$ cat src/rtl/agg_bus_arbiter_if.sv
// Aggregate bus between NUM_MST requesting masters, the arbiter and one shared slave.
// The arbiter takes the master modport (it masters the slave); the agents take slave.
interface agg_bus_arbiter_if #(
  parameter int NUM_MST = 2,
  parameter int ADDR_W  = 4,
  parameter int DATA_W  = 4
);
  logic [NUM_MST-1:0]        mst_valid;
  logic [NUM_MST*ADDR_W-1:0] mst_addr;
  logic [NUM_MST*DATA_W-1:0] mst_wdata;
  logic [NUM_MST-1:0]        mst_ready;
  logic [DATA_W-1:0]         mst_rdata;
  logic                      mst_err;
  logic                      slv_valid;
  logic [ADDR_W-1:0]         slv_addr;
  logic [DATA_W-1:0]         slv_wdata;
  logic [DATA_W-1:0]         slv_rdata;
  logic                      slv_ready;

  modport master (
    input  mst_valid, mst_addr, mst_wdata, slv_rdata, slv_ready,
    output mst_ready, mst_rdata, mst_err, slv_valid, slv_addr, slv_wdata
  );

  modport slave (
    output mst_valid, mst_addr, mst_wdata, slv_rdata, slv_ready,
    input  mst_ready, mst_rdata, mst_err, slv_valid, slv_addr, slv_wdata
  );
endinterface

$ cat src/rtl/agg_bus_arbiter.sv
// Round-robin arbiter sharing one request/response slave between NUM_MST masters,
// with an optional slave-response timeout that completes the request with an error.
module agg_bus_arbiter #(
  parameter int NUM_MST  = 2,
  parameter int ADDR_W   = 4,
  parameter int DATA_W   = 4,
  parameter int TIMEOUT  = 15,
  localparam int GW      = (NUM_MST > 2) ? $clog2(NUM_MST) : 1
) (
  input  logic              clock,
  input  logic              reset,
  agg_bus_arbiter_if.master bus,
  output logic              busy,
  output logic [GW-1:0]     grant_id
);
  localparam int CW       = (TIMEOUT > 1) ? $clog2(TIMEOUT) : 1;
  localparam int CNT_LAST = (TIMEOUT > 0) ? TIMEOUT - 1 : 0;

  typedef enum logic [1:0] {
    S_IDLE  = 2'd0,
    S_ISSUE = 2'd1,
    S_RESP  = 2'd2
  } state_t;

  state_t            r_state;
  logic [GW-1:0]     r_last_grant;
  logic [GW-1:0]     r_grant_id;
  logic [ADDR_W-1:0] r_slv_addr;
  logic [DATA_W-1:0] r_slv_wdata;
  logic [DATA_W-1:0] r_mst_rdata;
  logic              r_err;
  logic [CW-1:0]     r_cnt;

  state_t            w_state_nxt;
  logic [GW-1:0]     w_last_nxt;
  logic [GW-1:0]     w_grant_nxt;
  logic [ADDR_W-1:0] w_addr_nxt;
  logic [DATA_W-1:0] w_wdata_nxt;
  logic [DATA_W-1:0] w_rdata_nxt;
  logic              w_err_nxt;
  logic [CW-1:0]     w_cnt_nxt;
  logic [GW-1:0]     w_winner;
  logic [ADDR_W-1:0] w_win_addr;
  logic [DATA_W-1:0] w_win_wdata;

  // Lowest rotation offset wins, so scan from the far end and let nearer hits overwrite.
  function automatic logic [GW-1:0] rr_pick(input logic [NUM_MST-1:0] req,
                                            input logic [GW-1:0]      last);
    logic [NUM_MST-1:0] sh;
    int                 idx;
    rr_pick = last;
    for (int i = NUM_MST; i >= 1; i--) begin
      idx = (int'(last) + i) % NUM_MST;
      sh  = req >> idx;
      if (sh[0]) begin
        rr_pick = GW'(idx);
      end else begin
        rr_pick = rr_pick;
      end
    end
  endfunction

  assign w_winner    = rr_pick(bus.mst_valid, r_last_grant);
  assign w_win_addr  = ADDR_W'(bus.mst_addr >> (int'(w_winner) * ADDR_W));
  assign w_win_wdata = DATA_W'(bus.mst_wdata >> (int'(w_winner) * DATA_W));

  // Next-state and next-register values for the IDLE/ISSUE/RESP transaction FSM.
  always_comb begin
    w_state_nxt = r_state;
    w_last_nxt  = r_last_grant;
    w_grant_nxt = r_grant_id;
    w_addr_nxt  = r_slv_addr;
    w_wdata_nxt = r_slv_wdata;
    w_rdata_nxt = r_mst_rdata;
    w_err_nxt   = r_err;
    w_cnt_nxt   = r_cnt;
    case (r_state)
      S_IDLE: begin
        if (|bus.mst_valid) begin
          w_state_nxt = S_ISSUE;
          w_last_nxt  = w_winner;
          w_grant_nxt = w_winner;
          w_addr_nxt  = w_win_addr;
          w_wdata_nxt = w_win_wdata;
          w_cnt_nxt   = {CW{1'b0}};
        end else begin
          w_state_nxt = S_IDLE;
        end
      end
      S_ISSUE: begin
        // A response in the final allowed cycle still counts as a normal completion.
        if (bus.slv_ready) begin
          w_state_nxt = S_RESP;
          w_rdata_nxt = bus.slv_rdata;
          w_err_nxt   = 1'b0;
        end else if ((TIMEOUT != 0) && (r_cnt == CW'(CNT_LAST))) begin
          w_state_nxt = S_RESP;
          w_rdata_nxt = {DATA_W{1'b0}};
          w_err_nxt   = 1'b1;
        end else begin
          w_cnt_nxt   = r_cnt + CW'(1'b1);
        end
      end
      S_RESP: begin
        w_state_nxt = S_IDLE;
      end
      default: begin
        w_state_nxt = S_IDLE;
      end
    endcase
  end

  // State and datapath registers with synchronous reset.
  always_ff @(posedge clock) begin
    if (reset) begin
      r_state      <= S_IDLE;
      r_last_grant <= GW'(NUM_MST - 1);
      r_grant_id   <= {GW{1'b0}};
      r_slv_addr   <= {ADDR_W{1'b0}};
      r_slv_wdata  <= {DATA_W{1'b0}};
      r_mst_rdata  <= {DATA_W{1'b0}};
      r_err        <= 1'b0;
      r_cnt        <= {CW{1'b0}};
    end else begin
      r_state      <= w_state_nxt;
      r_last_grant <= w_last_nxt;
      r_grant_id   <= w_grant_nxt;
      r_slv_addr   <= w_addr_nxt;
      r_slv_wdata  <= w_wdata_nxt;
      r_mst_rdata  <= w_rdata_nxt;
      r_err        <= w_err_nxt;
      r_cnt        <= w_cnt_nxt;
    end
  end

  assign bus.slv_valid = (r_state == S_ISSUE);
  assign bus.slv_addr  = r_slv_addr;
  assign bus.slv_wdata = r_slv_wdata;
  assign bus.mst_rdata = r_mst_rdata;
  assign bus.mst_err   = (r_state == S_RESP) && r_err;
  assign bus.mst_ready = (r_state == S_RESP) ? (NUM_MST'(1'b1) << r_grant_id)
                                             : {NUM_MST{1'b0}};
  assign busy          = (r_state != S_IDLE);
  assign grant_id      = r_grant_id;
endmodule

$ cat src/flat_wrapper.sv
// flat-port wrapper written by rule: the top's interface ports become plain ports
module agg_bus_arbiter_flat 
#(
  parameter int NUM_MST  = 2,
  parameter int ADDR_W   = 4,
  parameter int DATA_W   = 4,
  parameter int TIMEOUT  = 15,
  localparam int GW      = (NUM_MST > 2) ? $clog2(NUM_MST) : 1
)
  (clock, reset, busy, grant_id, bus_mst_valid, bus_mst_addr, bus_mst_wdata, bus_slv_rdata, bus_slv_ready, bus_mst_ready, bus_mst_rdata, bus_mst_err, bus_slv_valid, bus_slv_addr, bus_slv_wdata);
  agg_bus_arbiter_if #(.NUM_MST(NUM_MST), .ADDR_W(ADDR_W), .DATA_W(DATA_W)) bus_i ();
  input  logic clock;
  input  logic reset;
  output logic busy;
  output logic [GW-1:0] grant_id;
  input wire logic [$bits(bus_i.mst_valid)-1:0] bus_mst_valid;
  input wire logic [$bits(bus_i.mst_addr)-1:0] bus_mst_addr;
  input wire logic [$bits(bus_i.mst_wdata)-1:0] bus_mst_wdata;
  input wire logic [$bits(bus_i.slv_rdata)-1:0] bus_slv_rdata;
  input wire logic [$bits(bus_i.slv_ready)-1:0] bus_slv_ready;
  output wire logic [$bits(bus_i.mst_ready)-1:0] bus_mst_ready;
  output wire logic [$bits(bus_i.mst_rdata)-1:0] bus_mst_rdata;
  output wire logic [$bits(bus_i.mst_err)-1:0] bus_mst_err;
  output wire logic [$bits(bus_i.slv_valid)-1:0] bus_slv_valid;
  output wire logic [$bits(bus_i.slv_addr)-1:0] bus_slv_addr;
  output wire logic [$bits(bus_i.slv_wdata)-1:0] bus_slv_wdata;
  assign bus_i.mst_valid = bus_mst_valid;
  assign bus_i.mst_addr = bus_mst_addr;
  assign bus_i.mst_wdata = bus_mst_wdata;
  assign bus_i.slv_rdata = bus_slv_rdata;
  assign bus_i.slv_ready = bus_slv_ready;
  assign bus_mst_ready = bus_i.mst_ready;
  assign bus_mst_rdata = bus_i.mst_rdata;
  assign bus_mst_err = bus_i.mst_err;
  assign bus_slv_valid = bus_i.slv_valid;
  assign bus_slv_addr = bus_i.slv_addr;
  assign bus_slv_wdata = bus_i.slv_wdata;
  agg_bus_arbiter #(.NUM_MST(NUM_MST), .ADDR_W(ADDR_W), .DATA_W(DATA_W), .TIMEOUT(TIMEOUT)) u_core (.clock(clock), .reset(reset), .bus(bus_i), .busy(busy), .grant_id(grant_id));
endmodule
$ cat config.mk
export PLATFORM = ihp-sg13g2
export DESIGN_NAME = agg_bus_arbiter_flat
export DESIGN_NICKNAME = d
export VERILOG_FILES = /design/src/rtl/agg_bus_arbiter_if.sv /design/src/rtl/agg_bus_arbiter.sv /design/src/flat_wrapper.sv
export SDC_FILE = /design/constraint.sdc
export NUM_CORES = 1
export LEC_CHECK = 0
export BUFFER_PORTS_ARGS = -buffer_cell sg13g2_buf_2
export CAP_MARGIN = 40
export CORE_AREA = 25 25 88 91
export CTS_CLUSTER_SIZE = 5
export DETAILED_ROUTE_END_ITERATION = 8
export DIE_AREA = 0 0 113 116
export GPL_TIMING_DRIVEN = 0
export PLACE_DENSITY = 0.94
export SYNTH_ARGS = -nofsm -noshare
export SYNTH_HDL_FRONTEND = slang
export SYNTH_SLANG_ARGS = --single-unit
$ cat constraint.sdc
create_clock -name clock -period 3.4 [get_ports clock]
set_clock_uncertainty 0.2 [all_clocks]
set_input_delay 1.02 -clock clock [delete_from_list [all_inputs] [get_ports clock]]
set_output_delay 1.02 -clock clock [all_outputs]
set_load 0.005 [all_outputs]
[Word level (Yosys, flattened, before mapping)]
Index checks and enable logic that the tools add are counted.
Storage, ports and cells
  output and inout bits: 18
  bits in registers: 21
Operators by class
  equal/unequal tests: 7
  reduce and logical (&&, ||, !) cells: 9
  bitwise gates (word level): 2
  mux-type cells: 15
  shift-type cells: 5
  $add $sub $neg: 3
Operators with widths (number)
  $shr A2 B32 Y1: 2
  $mux W4: 5
  $shr A8 B3 Y4: 2
  $pmux W4 S2: 1
  $mux W2: 3
  $reduce_bool A2 Y1: 3
  $mux W1: 5
  $add A4 B1 Y4 const B: 1
  $eq A4 B4 Y1 const B: 1
  $ne A2 B2 Y1 const B: 2
  $pmux W2 S2: 1
  $reduce_and A2 Y1: 2
  $reduce_and A4 Y1: 1
  $ne A3 B2 Y1 const B: 1
  $add A1 B1 Y1 const B: 2
  $and A1 B1 Y1 const A: 2
  $eq A2 B1 Y1 const B: 1
  $eq A2 B2 Y1 const B: 1
  $logic_not A2 Y1: 1
  $ne A2 B1 Y1 const B: 1
  $reduce_or A2 Y1: 1
  $shl A1 B1 Y2 const A: 1
  $logic_and A1 B1 Y1: 1

[Depth between registers and ports, before layout]
Gate-level depths: netlist (run 1).
  depth after elaboration: 6
  mapped depth: 6

[Worst setup path before layout (run 1)]
No wires, ideal clock.
  kind: in2reg
  start: input bus_mst_valid[1]
  end: register u_core.r_slv_addr[1], in the netlist u_core.bus.slv_addr[1]
  arrival time: 1.497 ns
  setup time: 0.122 ns
  path slack: 1.581 ns
  cell stages on the path: 4
  required time: 3.078 ns
  cell sequence: nor2_1 -> a21oi_2 -> mux2_1 -> a21oi_2
Between the ends
  cells in the longest elaborated chain, start to end: 4
  elaborated cells between the ends (all ways): 7
  those cells by class: shift: 3; mux: 2; reduce/logical: 2
RTL lines
  start, declared: line flat_wrapper.sv:16  | input wire logic [$bits(bus_i.mst_valid)-1:0] bus_mst_valid;
  $shr A2 B32 Y1: line agg_bus_arbiter.sv:54  | sh = req >> idx;
  $mux W1 (2 in a row): line agg_bus_arbiter.sv:55  | if (sh[0]) begin
  $shr A8 B3 Y4: line agg_bus_arbiter.sv:64  | assign w_win_addr = ADDR_W'(bus.mst_addr >> (int'(w_winner) * ADDR_W));
  end signal, assigned: line agg_bus_arbiter.sv:119  | r_slv_addr <= {ADDR_W{1'b0}};
  end signal, assigned: line agg_bus_arbiter.sv:128  | r_slv_addr <= w_addr_nxt;
  end, declared: line agg_bus_arbiter.sv:28  | logic [ADDR_W-1:0] r_slv_addr;
Several ways; a longest one is shown, not always the timed one.
A chain may end at the register's enable or synchronous reset.

[Final worst setup path (run 1)]
  start: register u_core.r_state[1]
  end: output bus_slv_valid
Between the ends
  cells in the longest elaborated chain, start to end: 1
RTL lines
  start, declared: line agg_bus_arbiter.sv:25  | state_t r_state;
  start signal, assigned: line agg_bus_arbiter.sv:125  | r_state <= w_state_nxt;
  $eq A2 B1 Y1: line agg_bus_arbiter.sv:136  | assign bus.slv_valid = (r_state == S_ISSUE);
  end, declared: line flat_wrapper.sv:24  | output wire logic [$bits(bus_i.slv_valid)-1:0] bus_slv_valid;
Every way passes these cells.

==> results.cfg, run 1 <==
[status]
status = finished clean

[global_routing]
grt-ovfl-total = 0
grt_usage = 0.0506
grt_max_degree = 9
grt_pass1_vias = 1034
antenna_found_initial = 0
grt_pass1_wl_um = 7010

[worst_setup_path]
cp-start-kind = flip-flop
slowest_stage = dfrbpq_1
cp_max_fo = 7
max_stage_delay_ps = 200
crit_type = reg2out
critPathArrivalTime_ps = 790
worst_setup_path_end_kind = primary output
path_common_cell = buf_2
crit_required_ps = 2180
cp_cell_sequence = nand2b_2 > inv_2 > buf_2 > buf_2

[yosys]
yosysTopAreaCell = dfrbpq_1
synth_comb_area_leader = compound AO/OA/AOI/OAI gates
synth.distinct_cells = 23
ys_warn_count = 1
synth.cell_area_um2 = 2030
yosys.area_share.simple = 0.156
ys_seq_area_frac = 0.508
synth_xor_xnor_area_share = 0
synth_compound_area_frac = 0.181
synth.area.top_cells = dfrbpq_1, mux2_1, a21oi_1, o21ai_1, inv_1
ys_ff_latch = 21
synthCells = 126
postSynthAreaPerCell_um2 = 16.1
synth_top_area_frac = 0.508
muxShareOfSynthArea = 0.0716

[cells_and_area]
area_delta_synth_final_pct = 31.2
fin_util = 0.663
diodes = 0
final_area_um2 = 2660
drive_above_1_share = 0.282
final_nets = 226
finalNonFillerCells = 202

[sta]
setup-tns-final_ps = 0
slew_headroom = 0.911
min_period_ps = 2010
final-setup-viol-count = 0
drv_slew = 0
rsz0062_at_grt = false
tightest_slew_ps = 224
hold_violations = 0
timing.final.crit_share = 0.591
max_freq_mhz = 498
drv_fanout = 0
timing.hold.ws_ps = 118

[clock_tree]
cts_made_buffers = 5
clkTransAtPathRegs_ps = 70
cts_resized = 0
ctsLongestPathBuffers = 2
insertion_delay_ps = 200
holdBufCountCts = 0
cts_tree = done
cts_root_buf = buf_2
cts_setup_buffers = 0
cts-htree-levels = 2
cts.sinks = 21

[placement]
gp_congestion = 0.536
dp_cells = 194
dp_hpwl_um = 3870
placed_area_um2 = 2600
port_buffers = 42

[floorplan]
fp.dieW_um = 113
die_area_um2 = 13100
core_um2 = 4010
tap_cells = 0
die_y_um = 116
start_util = 0.505
placementRows = 17
ios = 43

[drt]
metal2_length_um = 2420
antenna_left = 0
wl_metal3_um = 2090
dr.pass1.iters = 4
metal4RoutedLength_um = 63
wl_per_cell_um = 22.7
drc = 0
drt-total-wl_um = 4580
vias_per_cell = 4.92
via_count = 994
drtIter0Drc = 127

[power]
p_leak_nw = 94.1
ir_drop_uv = 1960
power_density_nw_per_um2 = 199

[flow_run]
maxCapViolCount = 0

[min_path]
hold_path_class = reg2reg
layout by cell type, fill, tap and decap left out, drive strengths merged, types with 3 or more instances in the layout:
cell type / Yosys / layout
a221oi: 3 / 3
dfrbpq: 21 / 21
tiehi: 1 / 21
and2: 4 / 4
inv: 22 / 25
or2: 4 / 4
buf: 3 / 56
nand3: 9 / 9
nand2: 6 / 6
a21oi: 18 / 18
nor2b: 4 / 4
o21ai: 13 / 13
mux2: 8 / 8
nor2: 4 / 4
where the power goes:
group | internal [W] | total, W | switching, W
Clock | 0.0000320 | 0.0000872 | 0.0000551
Combinational | 0.0000401 | 0.0000817 | 0.0000416
Sequential | 0.000353 | 0.000360 | 0.00000695
Total | 0.000425 | 0.000529 | 0.000104
per-stage QoR:
step	setup WS, ps	power (W)
after CTS	1380	0.000531
final	1390	0.000529
after global placement	1450	0.000442
after floorplan	1580	0.000410
after global routing	1320	0.000553
after detailed placement	1200	0.000448
cell families after synthesis:
| family | Yosys count |
|---|---|
| other | 1 |
| muxes | 8 |
| buffers and inverters | 25 |
| and+or+nand+nor | 35 |
| AOI/OAI and AO/OA | 36 |
| DFF | 21 |
final timing paths:
check	to	slack, ps	from	depth (start not counted)
setup / recovery	bus_slv_valid	1390	u_core.r_state[1]$_SDFFE_PP0P_	4
hold / removal	u_core.bus.mst_rdata[1]$_SDFFE_PP0P_	120	u_core.bus.mst_rdata[1]$_SDFFE_PP0P_	2
setup reg to reg	u_core.bus.slv_addr[1]$_SDFFE_PP0P_	1990	u_core.r_state[0]$_SDFFE_PP0P_	7
hold reg to reg	u_core.bus.mst_rdata[1]$_SDFFE_PP0P_	120	u_core.bus.mst_rdata[1]$_SDFFE_PP0P_	2
per-layer routing:
layer | up-vias | share of wire | track usage
Metal5 | - | 0 | 0
Metal4 | 0 | 0.014 | 0
Metal3 | 12 | 0.46 | 0.0781
Metal2 | 417 | 0.53 | 0.129
Metal1 | 565 | - | -
final cells by class:
class                           count  area (um^2)
Fill cell                         229         1350
Sequential cell                    21         1030
Multi-Input combinational cell     79          827
Timing Repair Buffer               48          425
Tie cell                           21          152
Inverter                           22          123
Clock buffer                        5         45.4
Buffer                              3         39.9
Clock inverter                      3         16.3
cell usage after synthesis:
cell type  number
a21o_1          2
a21oi_1        15
a21oi_2         3
a221oi_1        3
and2_1          4
buf_1           1
buf_2           1
buf_8           1
dfrbpq_1       21
inv_1          20
inv_2           2
mux2_1          8
nand2_1         6
nand2b_2        2
nand3_1         9
nor2_1          3
nor2_2          1
nor2b_1         4
nor3_1          1
nor4_1          1
o21ai_1        13
or2_1           4
tiehi           1
critical path, delay by kind of cell (launching register included):
family / cells / cell delay (ps)
buffers and inverters: 3 / 220
flip-flops: 1 / 200
AND/OR/NAND/NOR: 1 / 170
flip-flops by register name, summed over array words and instances, names as in the netlist:
register	cells
u_core.grant_id	1
u_core.r_last_grant	1
u_core.r_state	2
u_core.r_cnt	4
u_core.bus.mst_rdata	4
u_core.bus.slv_addr	4
u_core.bus.slv_wdata	4
u_core.r_err	1
No activity file was read; power rests on OpenSTA's default activity.
==> run 2: changes to the inputs <==
--- a/config.mk
+++ b/config.mk
@@ -7,12 +7,12 @@
 export LEC_CHECK = 0
 export BUFFER_PORTS_ARGS = -buffer_cell sg13g2_buf_2
 export CAP_MARGIN = 40
-export CORE_AREA = 25 25 88 91
+export CORE_MARGIN = 25
+export CORE_UTILIZATION = 50
 export CTS_CLUSTER_SIZE = 5
 export DETAILED_ROUTE_END_ITERATION = 8
-export DIE_AREA = 0 0 113 116
 export GPL_TIMING_DRIVEN = 0
-export PLACE_DENSITY = 0.94
+export PLACE_DENSITY = 0.91
 export SYNTH_ARGS = -nofsm -noshare
 export SYNTH_HDL_FRONTEND = slang
 export SYNTH_SLANG_ARGS = --single-unit
==> constraint.sdc (replaced) <==
create_clock -name clock -period 1.9 [get_ports clock]
set_clock_uncertainty 0.2 [all_clocks]
set_input_delay 0.57 -clock clock [delete_from_list [all_inputs] [get_ports clock]]
set_output_delay 0.57 -clock clock [all_outputs]
set_load 0.005 [all_outputs]
==> run 2 against run 1 <==
Compared with the run above:
- register-to-register slack worse by 1600 ps
- worst hold slack better by 1.6 ps
- first-iteration DRC count down 31%
- final area unchanged
- core utilization up 3.6 points
- largest power group unchanged
==> results.cfg, run 2 (synthesis results as in run 1) <==
[floorplan]
die_y_um = 114
die_area_um2 = 12900
tap_cells = 0
core_um2 = 3800
fp.dieW_um = 114
start_util = 0.533
ios = 43
placementRows = 16

[drt]
drc = 0
drtIter0Drc = 87
wl_per_cell_um = 25.2
via_count = 1110
drt-total-wl_um = 5080
vias_per_cell = 5.50
dr.pass1.iters = 4
wl_metal3_um = 1840
metal2_length_um = 3030
antenna_left = 0
metal4RoutedLength_um = 213

[power]
p_leak_nw = 86.2
ir_drop_uv = 2850
power_density_nw_per_um2 = 357
total_power_w = 0.000949

[min_path]
hold_path_class = reg2reg

[sta]
timing.hold.ws_ps = 119
drv_slew = 0
tightest_slew_ps = 241
min_period_ps = 1770
fin_ws_ps = 129
timing.final.crit_share = 0.932
slew_headroom = 0.904
final-setup-viol-count = 0
max_freq_mhz = 565
drv_fanout = 0
setup-tns-final_ps = 0
rsz0062_at_grt = false
hold_violations = 0

[clock_tree]
cts-htree-levels = 2
clkTransAtPathRegs_ps = 60
cts_made_buffers = 5
cts_root_buf = buf_2
cts_setup_buffers = 0
insertion_delay_ps = 190
cts_tree = done
cts_resized = 0
ctsLongestPathBuffers = 2
cts.sinks = 21
holdBufCountCts = 0

[cells_and_area]
area_delta_synth_final_pct = 31.2
fill_cells = 194
final_common_cell = buf_2
final_nets = 226
ff_latch_area_um2 = 1030
final_cell_mix = buf_2, inv_1, dfrbpq_1, tiehi, a21oi_1
multi_input_area_um2 = 827
drive_above_1_share = 0.282
diodes = 0

[global_routing]
metal2_usage = 0.163
grt_max_degree = 9
grt_pass1_vias = 1073
globalRoutemetal4Util = 0
grt_pass1_wl_um = 7570
grt-ovfl-total = 0
grtUsagemetal3 = 0.0713
top_usage_layer = Metal2
grt_usage = 0.0556
antenna_found_initial = 0

[worst_setup_path]
crit_type = reg2out
cp_max_fo = 8
critPathArrivalTime_ps = 1000
worst_setup_path_end_kind = primary output
crit_required_ps = 1130
cp-start-kind = flip-flop

[placement]
port_buffers = 42
dp_hpwl_um = 4310
pre_cts_ws_ps = 125
gp_congestion = 0.531

[status]
status = finished clean

[flow_run]
maxCapViolCount = 0
[run 2: cell counts in the layout (fill, tap and decap cells not counted)]
No cell type changed its count.
[run 2: through the flow]
step                      utilization  cells  area [um^2]
after floorplan                     -    146         2170
after global placement          0.671    188         2550
after detailed placement        0.683    194         2600
after CTS                       0.699    202         2660
after global routing            0.699    202         2660
final                           0.699    202         2660
[run 2: power breakdown]
part | switching (W) | internal, W
clock network | 0.0000964 | 0.0000575
logic | 0.0000787 | 0.0000718
registers | 0.0000137 | 0.000631
total | 0.000189 | 0.000760
[run 2: metal layers]
metal	up-vias	part of all wire
Metal1	567	-
Metal2	501	0.60
Metal3	42	0.36
Metal4	0	0.042
Metal5	-	0
[run 2: critical path: stages (launching register included)]
cell	delay, ps
dfrbpq_1	200
nand2b_2	170
inv_2	60
buf_2	100
buf_1	160
buf_2	120
[run 2: area by class of cell]
class,instances,area share
flip-flops and latches,21,0.387
multi-input cells,79,0.311
repair buffers,48,0.160
tie cells,21,0.0573
inverters,22,0.0464
clock buffers,5,0.0171
plain buffers,3,0.0150
clock inverters,3,0.00614
[run 2: worst paths after layout]
check | slack [ps] | cells after the start | to | start
hold reg to reg | 120 | 2 | u_core.bus.mst_rdata[3]$_SDFFE_PP0P_ | u_core.bus.mst_rdata[3]$_SDFFE_PP0P_
setup reg to reg | 440 | 7 | u_core.bus.slv_addr[2]$_SDFFE_PP0P_ | u_core.r_state[0]$_SDFFE_PP0P_
setup / recovery | 130 | 5 | bus_slv_valid | u_core.r_state[1]$_SDFFE_PP0P_
hold / removal | 120 | 2 | u_core.bus.mst_rdata[3]$_SDFFE_PP0P_ | u_core.bus.mst_rdata[3]$_SDFFE_PP0P_
==> run 3: changes to the inputs <==
==> constraint.sdc (replaced) <==
create_clock -name clock -period 1.8 [get_ports clock]
set_clock_uncertainty 0.2 [all_clocks]
set_input_delay 0.09 -clock clock [delete_from_list [all_inputs] [get_ports clock]]
set_output_delay 0.09 -clock clock [all_outputs]
set_load 0.005 [all_outputs]
==> run 3 against run 2 <==
Compared with the run above:
- total power is 11% higher
- largest power group unchanged
- clock-buffer cell count stayed put
- core utilization grew 10 points
- flip-flop and latch count stayed put
- final cell count increased by 12%
- first-iteration DRC count up 32%
- final area is 15% higher
- non-clock buffer count increased by 24
- die area stayed put
- sequential power increased by 5.6%
- sequential share of layout area decreased by 5.0 points
- via count up 13%
==> results.cfg, run 3 (synthesis results as in run 1) <==
[sta]
setup-tns-final_ps = 0
fin_ws_ps = 174
rsz0062_at_grt = false
tightest_slew_ps = 228
drv_fanout = 0
timing.final.crit_share = 0.904
min_period_ps = 1630
hold_violations = 0
drv_slew = 0
final-setup-viol-count = 0
max_freq_mhz = 615
slew_headroom = 0.909

[worst_setup_path]
worst_setup_path_end_kind = flip-flop
cp_cell_sequence = nand2b_2 > inv_2 > buf_2 > buf_1 > nand3_1 > dlygate4sd3_1 > a21oi_1
slowest_stage = dlygate4sd3_1
max_stage_delay_ps = 410
cp_max_fo = 8
critPathArrivalTime_ps = 1500
cp_top_family = buffers and inverters
crit_required_ps = 1670
path_buf_inv = 4
cp-start-kind = flip-flop
crit_type = reg2reg

[placement]
placed_area_um2 = 2600
dp_hpwl_um = 4310
port_buffers = 42
gp_congestion = 0.531
pre_cts_ws_ps = 366

[clock_tree]
cts-htree-levels = 2
cts_root_buf = buf_2
insertion_delay_ps = 200
cts_made_buffers = 5
ctsLongestPathBuffers = 2
cts.sinks = 21
cts_tree = done
clkTransAtPathRegs_ps = 70

[drt]
wl_per_cell_um = 26.3
drt-total-wl_um = 5940
dr.pass1.iters = 4
drtIter0Drc = 115
antenna_left = 0
drc = 0
vias_per_cell = 5.55
via_count = 1254

[global_routing]
grt_usage = 0.0642
grt_max_degree = 9
grt-ovfl-total = 0
grt_pass1_vias = 1199
grt_pass1_wl_um = 8780
antenna_found_initial = 0

[floorplan]
start_util = 0.533
die_y_um = 114
die_area_um2 = 12900
fp.dieW_um = 114
placementRows = 16
core_um2 = 3800
tap_cells = 0
ios = 43

[power]
power_density_nw_per_um2 = 345
p_leak_nw = 73.3
ir_drop_uv = 3760

[cells_and_area]
multi_input_area_um2 = 827
fill_cells = 147
diodes = 0
final_cell_mix = buf_2, dlygate4sd3_1, inv_1, dfrbpq_1, tiehi
drive_above_1_share = 0.252
final_area_um2 = 3050
ff_latch_area_um2 = 1030
final_common_cell = buf_2
final_nets = 250
area_delta_synth_final_pct = 50.5

[min_path]
hold_path_class = in2reg

[status]
status = finished clean

[flow_run]
maxCapViolCount = 0
[run 3: worst min-delay path, cell delays in order]
cell     delay (ps)
buf_2            60
nor2_1           50
nor2_2           90
o21ai_1          80
a21oi_1          50
[run 3: layout make-up]
type	instances	area share
sequential	21	0.337
multi-input combinational	79	0.271
timing repair buffer	72	0.268
tie	21	0.0500
inverter	22	0.0405
clock buffer	5	0.0149
buffer	3	0.0131
clock inverter	3	0.00535
[run 3: worst paths after layout]
kind,startpoint,endpoint,slack (ps),cells after the start
hold / removal,bus_mst_valid[1],u_core.bus.slv_wdata[1]$_SDFFE_PP0P_,90,5
setup / recovery,u_core.r_state[1]$_SDFFE_PP0P_,u_core.bus.mst_rdata[0]$_SDFFE_PP0P_,170,7
hold reg to reg,u_core.bus.mst_rdata[3]$_SDFFE_PP0P_,u_core.bus.mst_rdata[3]$_SDFFE_PP0P_,120,2
setup reg to reg,u_core.r_state[1]$_SDFFE_PP0P_,u_core.bus.mst_rdata[0]$_SDFFE_PP0P_,170,7
[run 3: timing repair]
item,CTS,global route
setup buffers,0,0
endpoints found under the hold margin,15,0
gates resized for setup,0,0
hold buffers,24,0
[run 3: power breakdown]
part	switching (W)	total [W]	internal (W)
Sequential	0.0000149	0.000681	0.000666
Clock	0.000103	0.000164	0.0000606
Combinational	0.0000934	0.000208	0.000115
[run 3: per-stage QoR]
stage | instances | hold slack [ps] | total power, W | util
final | 226 | 91.6 | 0.00105 | 0.802
after global placement | 188 | 70.8 | 0.000832 | 0.671
after global routing | 226 | 104 | 0.00109 | 0.802
after CTS | 226 | 68.4 | 0.00105 | 0.802
after floorplan | 146 | -23.7 | 0.000775 | -
after detailed placement | 194 | 76.7 | 0.000850 | 0.683
[run 3: routing by layer]
metal	track usage	wire length, um	vias to the layer above
Metal1	-	-	614
Metal2	0.190	3530	565
Metal3	0.0770	1990	73
Metal4	0.00488	411	2
Metal5	0	4	-
